The PDK used here is ASAP7 with modified .lib files: the timing, capacitance and power values were changed, while the .lef, .gds and wire RC files are unchanged. All results below are for the modified .lib, and differ from what the original PDK gives.

**config.mk**
```make
export PLATFORM = asap7
export DESIGN_NAME = ldpc_ber_tester_sweep_ctrl
export DESIGN_NICKNAME = d
export VERILOG_FILES = /design/src/rtl/ldpc_ber_tester_pkg.sv /design/src/rtl/ldpc_ber_tester_sweep_table.sv /design/src/rtl/ldpc_ber_tester_sweep_ctrl.sv
export SDC_FILE = /design/constraint.sdc
export NUM_CORES = 1
export LEC_CHECK = 0
export CAP_MARGIN = 30
export CORE_MARGIN = 2
export CORE_UTILIZATION = 50
export CORNER = TC
export DETAILED_ROUTE_END_ITERATION = 7
export DONT_BUFFER_PORTS = 1
export HOLD_SLACK_MARGIN = 5.0
export PLACE_DENSITY = 0.68
export SLEW_MARGIN = 25
export SYNTH_ARGS = -nofsm -noshare
export SYNTH_HDL_FRONTEND = slang
export SYNTH_SLANG_ARGS = --single-unit
export TC_NLDM_LIB_FILES = /design/modified/asap7sc7p5t_AO_RVT_TT_nldm_211120.lib /design/modified/asap7sc7p5t_INVBUF_RVT_TT_nldm_220122.lib /design/modified/asap7sc7p5t_OA_RVT_TT_nldm_211120.lib /design/modified/asap7sc7p5t_SIMPLE_RVT_TT_nldm_211120.lib /design/modified/asap7sc7p5t_SEQ_RVT_TT_nldm_220123.lib
```
**constraint.sdc**
```tcl
# times in ps, capacitances in fF
create_clock -name clk -period 1160 [get_ports clk]
set_clock_uncertainty 20 [all_clocks]
set_input_delay 116 -clock clk [delete_from_list [all_inputs] [get_ports clk]]
set_output_delay 116 -clock clk [all_outputs]
set_load 2 [all_outputs]
```
**src/rtl/ldpc_ber_tester_pkg.sv**
```systemverilog
// Shared types and defaults for the LDPC BER tester SNR sweep controller.
// Holds the sweep state encoding and the default datapath reset length.
package ldpc_ber_tester_pkg;

  typedef enum logic [2:0] {
    ST_IDLE,
    ST_RST,
    ST_RUN,
    ST_DRAIN,
    ST_SETTLE,
    ST_REPORT,
    ST_NEXT
  } sweep_state_e;

  localparam int unsigned RESET_CYCLES_DEFAULT = 4;
  localparam int unsigned NUM_POINTS_MAX       = 16;

  // Index of the last point to sweep: 0 counts as 1 point, anything above the table depth is clamped.
  function automatic logic [3:0] last_point(input logic [4:0] np, input int unsigned depth);
    logic [4:0] n;
    n = np;
    if (n == 5'd0) n = 5'd1;
    if (n > 5'(depth)) n = 5'(depth);
    return 4'(n - 5'd1);
  endfunction

endpackage

```
**src/rtl/ldpc_ber_tester_sweep_table.sv**
```systemverilog
// SNR point table: one noise factor/offset pair per sweep point.
// Single write port, combinational read addressed by the current point index.
module ldpc_ber_tester_sweep_table #(
  parameter int unsigned DEPTH = 16
) (
  input  logic        clk,
  input  logic        resetn,
  input  logic        we_i,
  input  logic [3:0]  waddr_i,
  input  logic [15:0] wfactor_i,
  input  logic [7:0]  woffset_i,
  input  logic [3:0]  raddr_i,
  output logic [15:0] rfactor_o,
  output logic [7:0]  roffset_o
);

  logic [15:0] factor_q [DEPTH];
  logic [7:0]  offset_q [DEPTH];

  always_ff @(posedge clk or negedge resetn) begin
    if (!resetn) begin
      for (int i = 0; i < DEPTH; i++) begin
        factor_q[i] <= '0;
        offset_q[i] <= '0;
      end
    end else if (we_i) begin
      for (int i = 0; i < DEPTH; i++) begin
        if (waddr_i == 4'(i)) begin
          factor_q[i] <= wfactor_i;
          offset_q[i] <= woffset_i;
        end
      end
    end
  end

  always_comb begin
    rfactor_o = '0;
    roffset_o = '0;
    for (int i = 0; i < DEPTH; i++) begin
      if (raddr_i == 4'(i)) begin
        rfactor_o = factor_q[i];
        roffset_o = offset_q[i];
      end
    end
  end

endmodule

```
**src/rtl/ldpc_ber_tester_sweep_ctrl.sv**
```systemverilog
// SNR sweep controller: steps the BER datapath through the point table,
// resetting, running and draining it per point and handing back one result per point.
module ldpc_ber_tester_sweep_ctrl
  import ldpc_ber_tester_pkg::*;
#(
  parameter int unsigned NUM_POINTS   = 16,
  parameter int unsigned RESET_CYCLES = RESET_CYCLES_DEFAULT
) (
  input  logic        clk,
  input  logic        resetn,
  input  logic        start,
  input  logic        abort,
  input  logic [4:0]  num_points,
  input  logic        cfg_we,
  input  logic [3:0]  cfg_addr,
  input  logic [15:0] cfg_factor,
  input  logic [7:0]  cfg_offset,
  input  logic [63:0] target_blocks,
  input  logic [63:0] max_errors,
  input  logic [63:0] finished_blocks,
  input  logic [63:0] bit_errors,
  input  logic [31:0] in_flight,
  output logic        en,
  output logic        sw_resetn,
  output logic [15:0] factor,
  output logic [7:0]  offset,
  output logic        busy,
  output logic        done,
  output logic [3:0]  point_idx,
  output logic        res_valid,
  input  logic        res_ready,
  output logic [3:0]  res_point,
  output logic [63:0] res_blocks,
  output logic [63:0] res_errors
);

  localparam logic [15:0] RstLast = 16'(RESET_CYCLES - 1);

  sweep_state_e state_q;
  logic [15:0]  rst_cnt_q;
  logic [3:0]   point_idx_q, last_q;
  logic         abort_flag_q;
  logic         en_q, sw_resetn_q, busy_q, done_q, res_valid_q;
  logic [15:0]  factor_q;
  logic [7:0]   offset_q;
  logic [3:0]   res_point_q;
  logic [63:0]  res_blocks_q, res_errors_q;
  logic [15:0]  tbl_factor;
  logic [7:0]   tbl_offset;
  logic         stop_hit;

  ldpc_ber_tester_sweep_table #(.DEPTH(NUM_POINTS)) u_table (
    .clk       (clk),
    .resetn    (resetn),
    .we_i      (cfg_we && (state_q == ST_IDLE)),
    .waddr_i   (cfg_addr),
    .wfactor_i (cfg_factor),
    .woffset_i (cfg_offset),
    .raddr_i   (point_idx_q),
    .rfactor_o (tbl_factor),
    .roffset_o (tbl_offset)
  );

  assign stop_hit = (finished_blocks >= target_blocks) ||
                    ((max_errors != 64'd0) && (bit_errors >= max_errors));

  always_ff @(posedge clk or negedge resetn) begin
    if (!resetn) begin
      state_q      <= ST_IDLE;
      rst_cnt_q    <= '0;
      point_idx_q  <= '0;
      last_q       <= '0;
      abort_flag_q <= 1'b0;
      en_q         <= 1'b0;
      sw_resetn_q  <= 1'b0;
      busy_q       <= 1'b0;
      done_q       <= 1'b0;
      res_valid_q  <= 1'b0;
      factor_q     <= '0;
      offset_q     <= '0;
      res_point_q  <= '0;
      res_blocks_q <= '0;
      res_errors_q <= '0;
    end else begin
      done_q <= 1'b0;
      case (state_q)
        ST_IDLE: begin
          if (start && !abort) begin
            state_q      <= ST_RST;
            point_idx_q  <= '0;
            last_q       <= last_point(num_points, NUM_POINTS);
            rst_cnt_q    <= '0;
            abort_flag_q <= 1'b0;
            busy_q       <= 1'b1;
            sw_resetn_q  <= 1'b0;
            en_q         <= 1'b0;
          end
        end
        ST_RST: begin
          factor_q <= tbl_factor;
          offset_q <= tbl_offset;
          if (abort) begin
            state_q      <= ST_DRAIN;
            abort_flag_q <= 1'b1;
          end else if (rst_cnt_q == RstLast) begin
            state_q     <= ST_RUN;
            en_q        <= 1'b1;
            sw_resetn_q <= 1'b1;
          end else begin
            rst_cnt_q <= rst_cnt_q + 16'd1;
          end
        end
        ST_RUN: begin
          if (abort || stop_hit) begin
            state_q <= ST_DRAIN;
            en_q    <= 1'b0;
            if (abort) abort_flag_q <= 1'b1;
          end
        end
        ST_DRAIN: begin
          if (in_flight == 32'd0) begin
            if (abort_flag_q || abort) begin
              state_q <= ST_IDLE;
              busy_q  <= 1'b0;
            end else begin
              state_q <= ST_SETTLE;
            end
          end else if (abort) begin
            abort_flag_q <= 1'b1;
          end
        end
        ST_SETTLE: begin
          if (abort_flag_q || abort) begin
            state_q <= ST_IDLE;
            busy_q  <= 1'b0;
          end else begin
            state_q      <= ST_REPORT;
            res_valid_q  <= 1'b1;
            res_point_q  <= point_idx_q;
            res_blocks_q <= finished_blocks;
            res_errors_q <= bit_errors;
          end
        end
        ST_REPORT: begin
          if (abort) begin
            state_q     <= ST_IDLE;
            res_valid_q <= 1'b0;
            busy_q      <= 1'b0;
          end else if (res_ready) begin
            state_q     <= ST_NEXT;
            res_valid_q <= 1'b0;
          end
        end
        ST_NEXT: begin
          if (point_idx_q == last_q) begin
            state_q <= ST_IDLE;
            done_q  <= 1'b1;
            busy_q  <= 1'b0;
          end else begin
            state_q     <= ST_RST;
            point_idx_q <= point_idx_q + 4'd1;
            rst_cnt_q   <= '0;
            sw_resetn_q <= 1'b0;
          end
        end
        default: state_q <= ST_IDLE;
      endcase
    end
  end

  // An abort during REPORT withdraws the result in the same cycle, so no handshake can complete.
  assign res_valid  = res_valid_q && !abort;
  assign en         = en_q;
  assign sw_resetn  = sw_resetn_q;
  assign factor     = factor_q;
  assign offset     = offset_q;
  assign busy       = busy_q;
  assign done       = done_q;
  assign point_idx  = point_idx_q;
  assign res_point  = res_point_q;
  assign res_blocks = res_blocks_q;
  assign res_errors = res_errors_q;

endmodule

```
**asap7_excerpts/config.mk**
```make
# From asap7/config.mk (excerpt)
# The design's config.mk overrides what is set with ?=.
export DONT_USE_CELLS          = *x1p*_ASAP7* *xp*_ASAP7*
export DONT_USE_CELLS          += SDF* ICG*
export IO_PLACER_H             ?= M4
export IO_PLACER_V             ?= M5
export PLACE_DENSITY ?= 0.60
export MIN_ROUTING_LAYER       ?= M2
export MIN_CLK_ROUTING_LAYER   ?= M4
export MAX_ROUTING_LAYER       ?= M7
```
**asap7_excerpts/tech.lef**
```lef
# From asap7/lef/asap7_tech_1x_201209.lef (excerpt)
LAYER M1
  TYPE ROUTING ;
  DIRECTION VERTICAL ;
  PITCH 0.036 ;
  WIDTH 0.018 ;
END M1
LAYER M2
  TYPE ROUTING ;
  DIRECTION HORIZONTAL ;
  WIDTH 0.018 ;
  PITCH 0.045 0.036 ;
END M2
LAYER M3
  TYPE ROUTING ;
  DIRECTION VERTICAL ;
  PITCH 0.036 ;
  WIDTH 0.018 ;
END M3
LAYER M4
  TYPE ROUTING ;
  DIRECTION HORIZONTAL ;
  PITCH 0.048 ;
  WIDTH 0.024 ;
END M4
LAYER M5
  TYPE ROUTING ;
  DIRECTION VERTICAL ;
  PITCH 0.048 ;
  WIDTH 0.024 ;
END M5
LAYER M6
  TYPE ROUTING ;
  DIRECTION HORIZONTAL ;
  PITCH 0.064 ;
  WIDTH 0.032 ;
END M6
LAYER M7
  TYPE ROUTING ;
  DIRECTION VERTICAL ;
  PITCH 0.064 ;
  WIDTH 0.032 ;
  TYPE ROUTING ;
  DIRECTION VERTICAL ;
END M7
# From asap7/lef/asap7sc7p5t_28_R_1x_220121a.lef (excerpt)
SITE asap7sc7p5t
  CLASS CORE ;
  SIZE 0.054 BY 0.270 ;
END asap7sc7p5t
```
**asap7_excerpts/setRC.tcl**
```tcl
# From asap7/setRC.tcl (excerpt)
# Resistance in kohm and capacitance in fF, per um of wire. Final timing uses extracted values instead.
set_layer_rc -layer M2 -resistance 4.62311E-02 -capacitance 1.84542E-01
set_layer_rc -layer M3 -resistance 3.63251E-02 -capacitance 1.53955E-01
set_layer_rc -layer M4 -resistance 2.03083E-02 -capacitance 1.89434E-01
set_layer_rc -layer M5 -resistance 1.93005E-02 -capacitance 1.71593E-01
set_layer_rc -layer M6 -resistance 1.18619E-02 -capacitance 1.76146E-01
set_layer_rc -layer M7 -resistance 1.25311E-02 -capacitance 1.47030E-01
set_wire_rc -signal -resistance 3.23151E-02 -capacitance 1.73323E-01
set_wire_rc -clock -resistance 5.13971E-02 -capacitance 1.44549E-01
```
**asap7_excerpts/modified/cells.lib**
```liberty
/* modified .lib: these are not the original PDK's values */
/* Excerpt of the modified library that the flow read. It holds, for a selection of cell families,
   the type with the most total area after synthesis. It also covers part of the worst setup path
   after layout. Some of that path's arcs have their delay table, with only the index points near
   the path's slews and loads. Of an arc's conditions, only those that set its delay on the path are
   kept. The other tables are samples, cut to their first index points. Units and nominal
   conditions, the same in each file, are given once. Everything else is left out. */
/* /design/modified/asap7sc7p5t_AO_RVT_TT_nldm_211120.lib (modified) */
library (asap7sc7p5t_AO_RVT_TT_nldm_211120) {
  delay_model : table_lookup;
  capacitive_load_unit (1,ff);
  leakage_power_unit : "1pW";
  time_unit : "1ps";
  voltage_unit : "1V";
  nom_voltage : 0.7;
  lu_table_template (delay_template_7x7_x1) {
    variable_1 : input_net_transition;
    variable_2 : total_output_net_capacitance;
  }
  power_lut_template (power_template_7x7_x1) {
    variable_1 : input_transition_time;
    variable_2 : total_output_net_capacitance;
  }
  cell (AO21x1_ASAP7_75t_R) {
    area : 0.08748;
    leakage_power () {
      value : 101.92;
    }
    pin (Y) {
      direction : output;
      function : "(A1 * A2) + (B)";
      timing () {
        related_pin : "A1";
        timing_sense : positive_unate;
        timing_type : combinational;
        cell_rise (delay_template_7x7_x1) {
          index_1 ("5, 10");
          index_2 ("0.72, 1.44, 2.88");
          values ( \
            "20.1942, 24.1578, 31.3601", \
            "21.536, 25.4977, 32.6934" \
          );
        }
      }
      internal_power () {
        related_pin : "B";
        when : "(!A1 * !A2)";
        rise_power (power_template_7x7_x1) {
          index_1 ("5, 10");
          index_2 ("0.72, 1.44, 2.88");
          values ( \
            "0.113201, 0.117741, 0.121458", \
            "0.108541, 0.112825, 0.116679" \
          );
        }
      }
    }
    pin (A1) {
      direction : input;
      capacitance : 0.533784;
      rise_capacitance : 0.533784;
      fall_capacitance : 0.52558;
    }
    pin (A2) {
      direction : input;
      capacitance : 0.547219;
      rise_capacitance : 0.547219;
      fall_capacitance : 0.546826;
    }
    pin (B) {
      direction : input;
      capacitance : 0.547908;
      rise_capacitance : 0.54193;
      fall_capacitance : 0.547908;
    }
  }
}
/* /design/modified/asap7sc7p5t_INVBUF_RVT_TT_nldm_220122.lib (modified) */
library (asap7sc7p5t_INVBUF_RVT_TT_nldm_211120) {
  lu_table_template (delay_template_7x7_x1) {
    variable_1 : input_net_transition;
    variable_2 : total_output_net_capacitance;
  }
  cell (BUFx2_ASAP7_75t_R) {
    area : 0.0729;
    leakage_power () {
      value : 105.048;
    }
    pin (Y) {
      direction : output;
      function : "A";
      timing () {
        related_pin : "A";
        timing_sense : positive_unate;
        timing_type : combinational;
        cell_rise (delay_template_7x7_x1) {
          index_1 ("5, 10");
          index_2 ("1.44, 2.88");
          values ( \
            "28.4509, 34.0212", \
            "31.4374, 36.8907" \
          );
        }
      }
    }
    pin (A) {
      direction : input;
      capacitance : 0.475508;
      rise_capacitance : 0.475508;
      fall_capacitance : 0.475465;
    }
  }
  cell (INVx1_ASAP7_75t_R) {
    area : 0.04374;
    leakage_power () {
      value : 75.715;
    }
    pin (Y) {
      direction : output;
      function : "!A";
      timing () {
        related_pin : "A";
        timing_sense : negative_unate;
        timing_type : combinational;
        cell_rise (delay_template_7x7_x1) {
          index_1 ("5, 10");
          index_2 ("0.72, 1.44");
          values ( \
            "9.18651, 13.0889", \
            "11.5701, 15.4491" \
          );
        }
      }
    }
    pin (A) {
      direction : input;
      capacitance : 0.464946;
      rise_capacitance : 0.464946;
      fall_capacitance : 0.464735;
    }
  }
}
/* /design/modified/asap7sc7p5t_OA_RVT_TT_nldm_211120.lib (modified) */
library (asap7sc7p5t_OA_RVT_TT_nldm_211120) {
  lu_table_template (delay_template_7x7_x1) {
    variable_1 : input_net_transition;
    variable_2 : total_output_net_capacitance;
  }
  cell (OA22x2_ASAP7_75t_R) {
    area : 0.1458;
    leakage_power () {
      value : 148.85;
    }
    pin (Y) {
      direction : output;
      function : "(A1 * B1) + (A1 * B2) + (A2 * B1) + (A2 * B2)";
    }
    pin (A1) {
      direction : input;
      capacitance : 0.618376;
      rise_capacitance : 0.610852;
      fall_capacitance : 0.618376;
    }
    pin (A2) {
      direction : input;
      capacitance : 0.662025;
      rise_capacitance : 0.662025;
      fall_capacitance : 0.661363;
    }
    pin (B1) {
      direction : input;
      capacitance : 0.565172;
      rise_capacitance : 0.565081;
      fall_capacitance : 0.565172;
    }
    pin (B2) {
      direction : input;
      capacitance : 0.626765;
      rise_capacitance : 0.626765;
      fall_capacitance : 0.619083;
    }
  }
  cell (OAI21x1_ASAP7_75t_R) {
    area : 0.11664;
    pin (Y) {
      direction : output;
      function : "(!A1 * !A2) + (!B)";
      timing () {
        related_pin : "B";
        timing_sense : negative_unate;
        timing_type : combinational;
        when : "(!A1 * A2)";
        cell_rise (delay_template_7x7_x1) {
          index_1 ("20, 40, 80");
          index_2 ("0.72, 1.44");
          values ( \
            "13.984, 17.0643", \
            "18.602, 22.9905", \
            "24.8811, 30.981" \
          );
        }
      }
    }
    pin (A1) {
      direction : input;
      capacitance : 1.25701;
      rise_capacitance : 1.25701;
      fall_capacitance : 1.23967;
    }
    pin (A2) {
      direction : input;
      capacitance : 1.07632;
      rise_capacitance : 1.07632;
      fall_capacitance : 1.07624;
    }
    pin (B) {
      direction : input;
      capacitance : 1.41328;
      rise_capacitance : 1.41086;
      fall_capacitance : 1.41328;
    }
  }
}
/* /design/modified/asap7sc7p5t_SIMPLE_RVT_TT_nldm_211120.lib (modified) */
library (asap7sc7p5t_SIMPLE_RVT_TT_nldm_211120) {
  lu_table_template (delay_template_7x7_x1) {
    variable_1 : input_net_transition;
    variable_2 : total_output_net_capacitance;
  }
  power_lut_template (power_template_7x7_x1) {
    variable_1 : input_transition_time;
    variable_2 : total_output_net_capacitance;
  }
  cell (AND2x2_ASAP7_75t_R) {
    area : 0.08748;
    leakage_power () {
      value : 178.245;
    }
    pin (Y) {
      direction : output;
      function : "(A * B)";
      timing () {
        related_pin : "A";
        timing_sense : positive_unate;
        timing_type : combinational;
        cell_rise (delay_template_7x7_x1) {
          index_1 ("5, 10");
          index_2 ("1.44, 2.88, 5.76");
          values ( \
            "27.274, 32.3033, 41.0413", \
            "28.9741, 33.9883, 42.7599" \
          );
        }
      }
    }
    pin (A) {
      direction : input;
      capacitance : 0.463993;
      rise_capacitance : 0.463993;
      fall_capacitance : 0.451299;
    }
    pin (B) {
      direction : input;
      capacitance : 0.505269;
      rise_capacitance : 0.504984;
      fall_capacitance : 0.505269;
    }
  }
  cell (MAJx2_ASAP7_75t_R) {
    area : 0.13122;
    leakage_power () {
      value : 178.943;
    }
    pin (Y) {
      direction : output;
      function : "(A * B) + (A * C) + (B * C)";
      timing () {
        related_pin : "A";
        timing_sense : positive_unate;
        timing_type : combinational;
        cell_rise (delay_template_7x7_x1) {
          index_1 ("5, 10");
          index_2 ("1.44, 2.88, 5.76");
          values ( \
            "23.333, 27.4733, 34.5033", \
            "24.9213, 29.0534, 36.0831" \
          );
        }
      }
    }
    pin (A) {
      direction : input;
      capacitance : 0.507975;
      rise_capacitance : 0.507666;
      fall_capacitance : 0.507975;
    }
    pin (B) {
      direction : input;
      capacitance : 0.958553;
      rise_capacitance : 0.950955;
      fall_capacitance : 0.958553;
    }
    pin (C) {
      direction : input;
      capacitance : 0.815159;
      rise_capacitance : 0.815159;
      fall_capacitance : 0.814451;
    }
  }
  cell (NAND2x1_ASAP7_75t_R) {
    area : 0.08748;
    leakage_power () {
      value : 97.622;
    }
    pin (Y) {
      direction : output;
      function : "(!A) + (!B)";
      timing () {
        related_pin : "A";
        timing_sense : negative_unate;
        timing_type : combinational;
        cell_rise (delay_template_7x7_x1) {
          index_1 ("5, 10");
          index_2 ("0.72, 1.44, 2.88");
          values ( \
            "9.23562, 11.8738, 17.0193", \
            "10.7623, 13.4871, 18.6154" \
          );
        }
      }
    }
    pin (A) {
      direction : input;
      capacitance : 1.109;
      rise_capacitance : 1.109;
      fall_capacitance : 1.06845;
    }
    pin (B) {
      direction : input;
      capacitance : 1.10917;
      rise_capacitance : 1.1075;
      fall_capacitance : 1.10917;
    }
  }
  cell (NOR2x1_ASAP7_75t_R) {
    area : 0.08748;
    leakage_power () {
      value : 88.6278;
    }
    pin (Y) {
      direction : output;
      function : "(!A * !B)";
      timing () {
        related_pin : "A";
        timing_sense : negative_unate;
        timing_type : combinational;
        cell_rise (delay_template_7x7_x1) {
          index_1 ("5, 10, 20");
          index_2 ("0.72, 1.44, 2.88");
          values ( \
            "10.7305, 13.9744, 20.3647", \
            "12.469, 15.7384, 22.162", \
            "15.2291, 18.8672, 25.3252" \
          );
        }
      }
      internal_power () {
        related_pin : "B";
        rise_power (power_template_7x7_x1) {
          index_1 ("5, 10");
          index_2 ("0.72, 1.44, 2.88");
          values ( \
            "0.152814, 0.155809, 0.157961", \
            "0.14797, 0.152578, 0.153856" \
          );
        }
      }
    }
    pin (A) {
      direction : input;
      capacitance : 0.86117;
      rise_capacitance : 0.828819;
      fall_capacitance : 0.86117;
    }
    pin (B) {
      direction : input;
      capacitance : 0.874775;
      rise_capacitance : 0.874775;
      fall_capacitance : 0.872651;
    }
  }
  cell (OR2x2_ASAP7_75t_R) {
    area : 0.08748;
    pin (Y) {
      direction : output;
      function : "(A) + (B)";
      timing () {
        related_pin : "B";
        timing_sense : positive_unate;
        timing_type : combinational;
        cell_fall (delay_template_7x7_x1) {
          index_1 ("20, 40, 80");
          index_2 ("1.44, 2.88, 5.76");
          values ( \
            "39.3432, 44.2744, 52.4812", \
            "47.9032, 52.9083, 61.1569", \
            "59.9832, 65.2118, 73.7209" \
          );
        }
      }
    }
    pin (A) {
      direction : input;
      capacitance : 0.461112;
      rise_capacitance : 0.450867;
      fall_capacitance : 0.461112;
    }
    pin (B) {
      direction : input;
      capacitance : 0.473895;
      rise_capacitance : 0.473895;
      fall_capacitance : 0.472799;
    }
  }
  cell (OR3x1_ASAP7_75t_R) {
    area : 0.08748;
    pin (Y) {
      direction : output;
      function : "(A) + (B) + (C)";
      timing () {
        related_pin : "C";
        timing_sense : positive_unate;
        timing_type : combinational;
        cell_fall (delay_template_7x7_x1) {
          index_1 ("20, 40, 80, 160");
          index_2 ("1.44, 2.88, 5.76, 11.52");
          values ( \
            "50.0462, 58.5791, 73.4053, 100.96", \
            "55.4077, 63.9996, 78.7841, 106.396", \
            "63.2337, 72.124, 87.1654, 114.932", \
            "74.8653, 84.2466, 99.844, 127.903" \
          );
        }
      }
    }
    pin (A) {
      direction : input;
      capacitance : 0.538273;
      rise_capacitance : 0.538273;
      fall_capacitance : 0.536365;
    }
    pin (B) {
      direction : input;
      capacitance : 0.503286;
      rise_capacitance : 0.492986;
      fall_capacitance : 0.503286;
    }
    pin (C) {
      direction : input;
      capacitance : 0.503547;
      rise_capacitance : 0.492285;
      fall_capacitance : 0.503547;
    }
  }
  cell (OR4x1_ASAP7_75t_R) {
    area : 0.10206;
    leakage_power () {
      value : 70.1733;
    }
    pin (Y) {
      direction : output;
      function : "(A) + (B) + (C) + (D)";
      timing () {
        related_pin : "A";
        timing_sense : positive_unate;
        timing_type : combinational;
        cell_fall (delay_template_7x7_x1) {
          index_1 ("20, 40, 80, 160");
          index_2 ("2.88, 5.76");
          values ( \
            "65.5743, 81.4805", \
            "73.7135, 89.6322", \
            "87.0864, 103.479", \
            "106.02, 122.362" \
          );
        }
      }
      timing () {
        related_pin : "D";
        timing_sense : positive_unate;
        timing_type : combinational;
        cell_fall (delay_template_7x7_x1) {
          index_1 ("40, 80, 160");
          index_2 ("0.72, 1.44, 2.88");
          values ( \
            "61.8641, 67.7209, 77.1728", \
            "68.9158, 74.9556, 84.7823", \
            "78.9036, 85.2998, 95.4985" \
          );
        }
      }
    }
    pin (A) {
      direction : input;
      capacitance : 0.542519;
      rise_capacitance : 0.542519;
      fall_capacitance : 0.539173;
    }
    pin (B) {
      direction : input;
      capacitance : 0.502188;
      rise_capacitance : 0.492377;
      fall_capacitance : 0.502188;
    }
    pin (C) {
      direction : input;
      capacitance : 0.498477;
      rise_capacitance : 0.488696;
      fall_capacitance : 0.498477;
    }
    pin (D) {
      direction : input;
      capacitance : 0.516181;
      rise_capacitance : 0.504861;
      fall_capacitance : 0.516181;
    }
  }
  cell (TIEHIx1_ASAP7_75t_R) {
    area : 0.04374;
    leakage_power () {
      value : 0.719003;
    }
    pin (H) {
      direction : output;
      function : "1";
    }
  }
  cell (XNOR2x2_ASAP7_75t_R) {
    area : 0.16038;
    leakage_power () {
      value : 253.095;
    }
    pin (Y) {
      direction : output;
      function : "(A * B) + (!A * !B)";
      timing () {
        related_pin : "A";
        timing_sense : positive_unate;
        timing_type : combinational;
        when : "B";
        cell_rise (delay_template_7x7_x1) {
          index_1 ("5, 10, 20");
          index_2 ("1.44, 2.88, 5.76");
          values ( \
            "29.9411, 34.9941, 43.6717", \
            "31.5197, 36.5721, 45.2514", \
            "34.5936, 39.6292, 48.2762" \
          );
        }
      }
    }
    pin (A) {
      direction : input;
      capacitance : 0.914296;
      rise_capacitance : 0.910289;
      fall_capacitance : 0.914296;
    }
    pin (B) {
      direction : input;
      capacitance : 0.883927;
      rise_capacitance : 0.883927;
      fall_capacitance : 0.785624;
    }
  }
}
/* /design/modified/asap7sc7p5t_SEQ_RVT_TT_nldm_220123.lib (modified) */
library (asap7sc7p5t_SEQ_RVT_TT_nldm_220123) {
  lu_table_template (delay_template_7x7) {
    variable_1 : input_net_transition;
    variable_2 : total_output_net_capacitance;
  }
  power_lut_template (passive_power_template_7x1) {
    variable_1 : input_transition_time;
  }
  cell (DFFASRHQNx1_ASAP7_75t_R) {
    area : 0.37908;
    leakage_power () {
      value : 222.187;
    }
    pin (QN) {
      direction : output;
      function : "IQN";
      timing () {
        related_pin : "CLK";
        timing_sense : non_unate;
        timing_type : rising_edge;
        cell_fall (delay_template_7x7) {
          index_1 ("10, 20, 40");
          index_2 ("1.44, 2.88, 5.76");
          values ( \
            "68.8366, 79.2872, 94.7307", \
            "72.6994, 83.1521, 98.5984", \
            "79.2142, 89.67, 105.121" \
          );
        }
      }
    }
    pin (CLK) {
      direction : input;
      capacitance : 0.402722;
      rise_capacitance : 0.402722;
      fall_capacitance : 0.401154;
      internal_power () {
        when : "(!D * !RESETN * !SETN * !QN)";
        rise_power (passive_power_template_7x1) {
          index_1 ("5, 10, 20");
          values ( \
            "0.264344, 0.261467, 0.256636" \
          );
        }
      }
    }
    pin (D) {
      direction : input;
      capacitance : 0.488661;
      rise_capacitance : 0.488661;
      fall_capacitance : 0.486117;
    }
    pin (RESETN) {
      direction : input;
      capacitance : 0.643617;
      rise_capacitance : 0.643617;
      fall_capacitance : 0.641472;
    }
    pin (SETN) {
      direction : input;
      capacitance : 0.939122;
      rise_capacitance : 0.937199;
      fall_capacitance : 0.939122;
    }
    ff (IQN,IQNN) {
      clear : "!SETN";
      clocked_on : "CLK";
      next_state : "!D";
      preset : "!RESETN";
    }
  }
}
```
# results with the modified .lib
# --- Yosys cells after proc, flatten, opt, wreduce, memory -nomap -nowiden ---
# Cells that the tools add are included.
op_classes:
  eq_ne: 51
  muxes: 80
  bitwise: 1
  n_addsub: 3
  order_cmp: 3
  reduce_logical: 46
ops:
  columns: ["operator", "count"]
  rows:
  - ["two-way mux 16 bit", 20]
  - [">= comparator 64 bit", 2]
  - ["two-way mux 8 bit", 16]
  - ["equality test 4 bit, second input constant", 16]
  - ["nonzero test 64 bit", 1]
  - ["one-hot mux 16 bit (3 select lines)", 1]
  - ["AND reduction 2 bit", 18]
  - ["equality test 4 x 3 -> 1 bit, second input constant", 8]
  - ["logical NOT 32 bit", 1]
  - ["two-way mux 3 bit", 9]
  - ["AND reduction 5 bit", 5]
  - ["one-hot mux 3 bit (7 select lines)", 1]
  - ["two-way mux 4 bit", 5]
  - ["inequality test 2 bit, second input constant", 10]
  - ["two-way mux 1 bit", 19]
  - ["adder 16 x 1 -> 16 bit, second input constant", 1]
  - ["equality test 16 x 2 -> 1 bit, second input constant", 1]
  - ["equality test 4 x 2 -> 1 bit, second input constant", 4]
  - ["two-way mux 5 bit", 3]
  - ["equality test 3 bit, second input constant", 3]
  - ["equality test 4 x 1 -> 1 bit, second input constant", 2]
  - ["logical NOT 4 bit", 2]
  - ["one-hot mux 4 bit (2 select lines)", 1]
  - ["equality test 3 x 2 -> 1 bit, second input constant", 2]
  - ["23 further kinds", 33]
word_totals:
  register_bits: 573
  word_cells: 231
  input_bits: 327
  output_inout_bits: 165

# --- Logic depth before layout (Yosys ltp) ---
depth:
  word_depth: 17
  depth_mapped: 11

# --- Hierarchy ---
# From an unflattened synthesis, not the netlist that was laid out.
hier_totals:
  cells_unflattened: 3202
  area_unflattened_um2: 456.179
modules_own_cells:
  columns: ["mod", "seq_area_each_um2", "instances", "area_per_inst_um2", "cells_each"]
  rows:
  - ["ldpc_ber_tester_sweep_table", 145.567, 1, 279.951, 1830]
  - ["ldpc_ber_tester_sweep_ctrl", 71.646, 1, 176.228, 1372]

# --- Least setup slack after synthesis ---
# Ideal clock, no wire load.
synth_path:
  path_kind: "reg-to-reg"
  from: "register rst_cnt_q[2]"
  to: "register rst_cnt_q[15]"
  setup_ps: 29.5
  period_less_slack_ps: 648.7
  stages_incl_launch_ff: 11
  t_arrival_ps: 599.2
  slack_ps: 511.3
  path_cell_list: "DFFASRHQNx1 -> BUFx6f -> OR4x1 -> OR3x1 -> OR2x2 -> OR3x1 -> OR3x1 -> OR3x1 -> OR3x1 -> OR4x1 -> OAI21x1"
synth_via:
  elab_chain_cells: 4
  word_cells_on_any_way: 7
synth_rtl:
  columns: ["item", "line_no", "text"]
  rows:
  - ["start, declared", "ldpc_ber_tester_sweep_ctrl.sv:40", "logic [15:0] rst_cnt_q;"]
  - ["start signal, assigned", "ldpc_ber_tester_sweep_ctrl.sv:110", "rst_cnt_q <= rst_cnt_q + 16'd1;"]
  - ["adder 16 x 1 -> 16 bit", "ldpc_ber_tester_sweep_ctrl.sv:110", null]
  - ["two-way mux 16 bit", "ldpc_ber_tester_sweep_ctrl.sv:105", "end else if (rst_cnt_q == RstLast) begin"]
  - ["two-way mux 16 bit", "ldpc_ber_tester_sweep_ctrl.sv:102", "if (abort) begin"]
  - ["one-hot mux 16 bit (3 select lines)", "ldpc_ber_tester_sweep_ctrl.sv:86", "case (state_q)"]
# Parallel ways exist; a longest one is shown, timed or not. The select of a mux whose other input is x is not followed.
# A chain may end at the register's enable or synchronous reset.

# --- Worst setup path after layout ---
layout_path:
  from: "register rst_cnt_q[0]"
  to: "register rst_cnt_q[15]"
# Same word-level chain as after synthesis.

# --- Use of the excerpt's cells after synthesis ---
synth_cell_usage:
  columns: ["lib_cell", "count", "total_area_um2"]
  rows:
  - ["DFFASRHQNx1", 573, 217.213]
  - ["AO21x1", 574, 50.214]
  - ["NOR2x1", 400, 34.992]
  - ["INVx1", 364, 15.921]
  - ["AND2x2", 167, 14.609]
  - ["OA22x2", 98, 14.288]
  - ["BUFx2", 187, 13.632]
  - ["XNOR2x2", 56, 8.981]
  - ["OR4x1", 35, 3.572]
  - ["NAND2x1", 37, 3.237]
  - ["OR2x2", 34, 2.974]
  - ["OR3x1", 28, 2.449]
  - ["OAI21x1", 17, 1.983]
  - ["MAJx2", 15, 1.968]
  - ["TIEHIx1", 1, 0.044]
  - ["other types (23)", 401, 49.936]
  - ["total", 2987, 436.015]

# --- Worst setup path after layout, arc by arc ---
# Loads are pin plus wire capacitance. Wire resistance can move a delay away from a plain table lookup.
layout_path_start:
  path_kind: "reg-to-reg"
  launch_clock_arrival_ps: 162.8
layout_arcs:
  columns: ["lib_cell", "pins", "edge_in_out", "wire_delay_in_ps", "in_slew_ps", "output_load_fF", "arc_delay_ps", "t_out_ps"]
  rows:
  - ["DFFASRHQNx1", "CLK to QN", "rise to fall", 0.0, 26.2, 5.67, 99.8, 262.6]
  - ["OR4x1", "A to Y", "fall to fall", 0.6, 66.0, 3.18, 84.0, 347.2]
  - ["OR3x1", "C to Y", "fall to fall", 0.2, 46.7, 2.54, 63.2, 410.6]
  - ["OR2x2", "B to Y", "fall to fall", 0.1, 36.3, 3.13, 51.9, 462.6]
  - ["OR3x1", "C to Y", "fall to fall", 0.3, 25.7, 2.89, 60.1, 523.0]
  - ["OR3x1", "C to Y", "fall to fall", 0.2, 40.2, 3.10, 65.0, 588.2]
  - ["OR3x1", "C to Y", "fall to fall", 0.3, 42.2, 2.13, 59.9, 648.5]
  - ["OR3x1", "C to Y", "fall to fall", 0.1, 32.8, 3.00, 62.6, 711.2]
  - ["OR4x1", "D to Y", "fall to fall", 0.2, 42.3, 1.74, 70.0, 781.4]
  - ["OAI21x1", "B to Y", "fall to rise", 0.2, 34.8, 0.63, 16.9, 798.6]
layout_capture:
  t_arrival_ps: 798.6
  t_required_ps: 1278.7
  slack_ps: 480.1

# results with the modified .lib
==> impl_metrics.tcl <==
set metrics [dict create \
    synth-xor-area-share 0.0276 \
    p_leak_nw 334 \
    wl_per_cell_um 2.94 \
    maxSlewHeadroom 0.253 \
    fin_crit_ps 680 \
    hold_end "u_table.factor_q[12]" \
    fin_crit_sh 0.586 \
    die_x_um 33.5 \
    cts.sinks 573 \
    drive_above_1_share 0.293 \
    synth.avg_cell_area_um2 0.146 \
    crit_path_max_fanout 7 \
    rsz0062_at_grt "false" \
    pre_cts_ws_ps 491 \
    critPathKind "reg -> reg" \
    n_antenna_cell 0 \
    num_rows 108 \
    max_freq_mhz 1470 \
    vias 33600 \
    synth_ff_type "DFFASRHQNx1" \
    m2_length_um 3870 \
    rr_worst_depth 9 \
    whs_path_depth 2 \
    status "finished clean" \
    cts_tree "done" \
    grt_use_m2 0.280 \
    cts_root_buffer "BUFx8" \
    ant_nets 0 \
    ys_seq_area_frac 0.498 \
    async_reset_ff_frac 1.00 \
    multi_input_area_um2 189 \
    cts_htree_levels 2 \
    io_pins 492 \
    routed_via_density 7.95 \
    rr_startpoint "rst_cnt_q[0]" \
    drc_errors 0 \
    wirelength_um 12400 \
    ff2ff_setup_slack_ps 480 \
    end_kind "flop" \
    total_power_mw 1.97 \
    max-cap-violations 0 \
    synthSimpleGateAreaFrac 0.161 \
    clock_latency_ps 164 \
    syn_inst 2987 \
    grt-busiest-layer "M2" \
    synth_compound_area_frac 0.240 \
    die_area_um2 1120 \
    r2r_end "rst_cnt_q[15]" \
    dpl.hpwl_um 8300 \
    grt_pass1_wl_um 18200 \
    hp-class "in -> reg" \
    synth_cell_types 38 \
    area_growth_pct 17.5 \
    critPathLaunchType "flop" \
    cts_buffer_depth 3 \
    fill_cells 4182 \
    synth_comb_area_leader "compound AO/OA/AOI/OAI gates" \
    use_m3 0.249 \
    dieHeight_um 33.5 \
    powerDensity_nw_per_um2 3850 \
    synthAdderAreaFrac 0.00451 \
    ys_warn_count 1 \
    grt_overflow 0 \
    nets 4258 \
    grt_use_total 0.128 \
    syn-cell-area_um2 436 \
    dr.pass1.iters 4 \
    drt_iter0_markers 1136 \
    cts_setup_buffers 0 \
    cts.reportedPaths.clkPinSlew_ps 27 \
    tightest_slew_ps 239 \
    core_um2 858 \
    slew_violations 0 \
    portBuffers 0 \
    wl_m4_um 2010 \
    grt_max_degree 92 \
    gp_congestion 0.647 \
    wl_m3_um 5630 \
    min-delay-start "cfg_factor[12]" \
    first_global_vias 30400 \
    cp_data_required_time_ps 1279 \
    start_util 0.508 \
    ys_seq_elements 573 \
    setup_viol 0 \
    numCtsBuffers 35 \
    setup_tns_ps 0 \
    seqCellArea_um2 217 \
    ir_drop_uv 1690 \
    cp.arrival_ps 799 \
    hold_violations 0 \
    fin_ws_ps 480 \
    grt_util_m4 0.0541 \
]
-- synthesized netlist by cell type (7+ instances only) --
library cell	n	share of area
OAI21x1	17	0.0045
OR3x1	28	0.0056
OA22x2	98	0.033
XNOR2x2	56	0.021
AND4x1	45	0.011
DFFASRHQNx1	573	0.50
AO21x1	574	0.12
AO22x1	26	0.0078
AO32x1	26	0.0070
AO221x1	23	0.0077
INVx1	364	0.037
OR4x1	35	0.0082
BUFx2	187	0.031
AOI21x1	13	0.0035
OAI22x1	7	0.0023
OA211x2	95	0.025
OA21x2	53	0.012
OR5x1	12	0.0032
AND2x2	167	0.034
OR2x2	34	0.0068
XOR2x2	19	0.0070
NOR2x1	400	0.080
AND3x1	20	0.0040
NAND2x1	37	0.0074
MAJx2	15	0.0045
AOI22x1	8	0.0027
OA222x2	31	0.012
-- routing by layer --
layer	up-vias	share of wire
M1	11500	-
M2	18300	0.31
M3	3134	0.45
M4	650	0.16
M5	24	0.070
M6	14	0.0033
M7	-	0.00048
-- cell families after synthesis --
group,Yosys count
compound gates,985
xor+xnor,75
fa+ha+maj,15
buf+inv,555
flops,573
other cells,1
simple gates,783
-- flip-flops by register name, summed over array words and instances, names as in the netlist, 3 cells and up --
signal	count
state_q	3
res_blocks	64
offset	8
res_errors	64
factor	16
last_q	4
rst_cnt_q	16
res_point	4
u_table.offset_q	128
u_table.factor_q	256
point_idx	4
-- worst max-delay path: stages (launching register included) --
cell and delay, ps:
DFFASRHQNx1 100, OR4x1 84, OR3x1 63, OR2x2 52
OR3x1 60, OR3x1 65, OR3x1 60, OR3x1 63
OR4x1 70, OAI21x1 17
-- what timing repair did --
item	in CTS	in global routing
endpoints found under the setup margin	0	0
endpoints found under the hold margin	609	0
hold buffers	471	0
-- where the power goes --
group,switching [mW],internal [mW],leakage [nW]
Combinational,0.261,0.345,235
Sequential,0.140,0.807,80.2
Clock,0.201,0.217,18.8
Total,0.602,1.37,334
-- how the worst max path moves through the flow --
stage                       from            end  slack [ps]  cells after the start
global placement    rst_cnt_q[0]  rst_cnt_q[15]         502                      9
CTS                 rst_cnt_q[0]  rst_cnt_q[15]         485                      9
floorplan           rst_cnt_q[2]  rst_cnt_q[15]         511                     10
finish              rst_cnt_q[0]  rst_cnt_q[15]         480                      9
detailed placement  rst_cnt_q[0]  rst_cnt_q[15]         491                      9
global route        rst_cnt_q[0]  rst_cnt_q[15]         461                      9
-- stage by stage --
step	instance area, µm²	hold slack (ps)	util	instances
after detailed placement	460	54.3	0.536	3682
after global routing	513	5.72	0.597	4228
after CTS	509	5.41	0.594	4216
final	513	8.33	0.597	4228
after floorplan	461	44.5	-	3559
after global placement	459	52.7	0.535	3678
-- cell usage in the layout (no fill, tap or decap), types with 17 or more instances in the layout --
cell,netlist,routed
AND3x1,20,20
OA22x2,98,98
OR2x2,34,34
AO22x1,26,26
NAND2x1,37,37
TIEHIx1,1,573
BUFx3,0,24
AND2x2,167,167
XOR2x2,19,19
NOR2x1,400,400
AO221x1,23,23
OAI21x1,17,17
OA211x2,95,95
OR3x1,28,28
INVx1,364,365
BUFx2,187,470
AO21x1,574,574
AND4x1,45,45
BUFx16f,0,36
OA21x2,53,53
OA222x2,31,31
OR4x1,35,35
XNOR2x2,56,56
AO32x1,26,26
DFFASRHQNx1,573,573
-- layout make-up --
| cell class | count | share of cell area |
|---|---|---|
| Inverter | 366 | 0.0313 |
| Timing Repair Buffer | 524 | 0.0831 |
| Sequential cell | 573 | 0.424 |
| Clock inverter | 22 | 0.00532 |
| Tap cell | 271 | 0.0154 |
| Multi-Input combinational cell | 1858 | 0.368 |
| Clock buffer | 41 | 0.0237 |
| Tie cell | 573 | 0.0489 |
(Power assumes the default switching activity.)
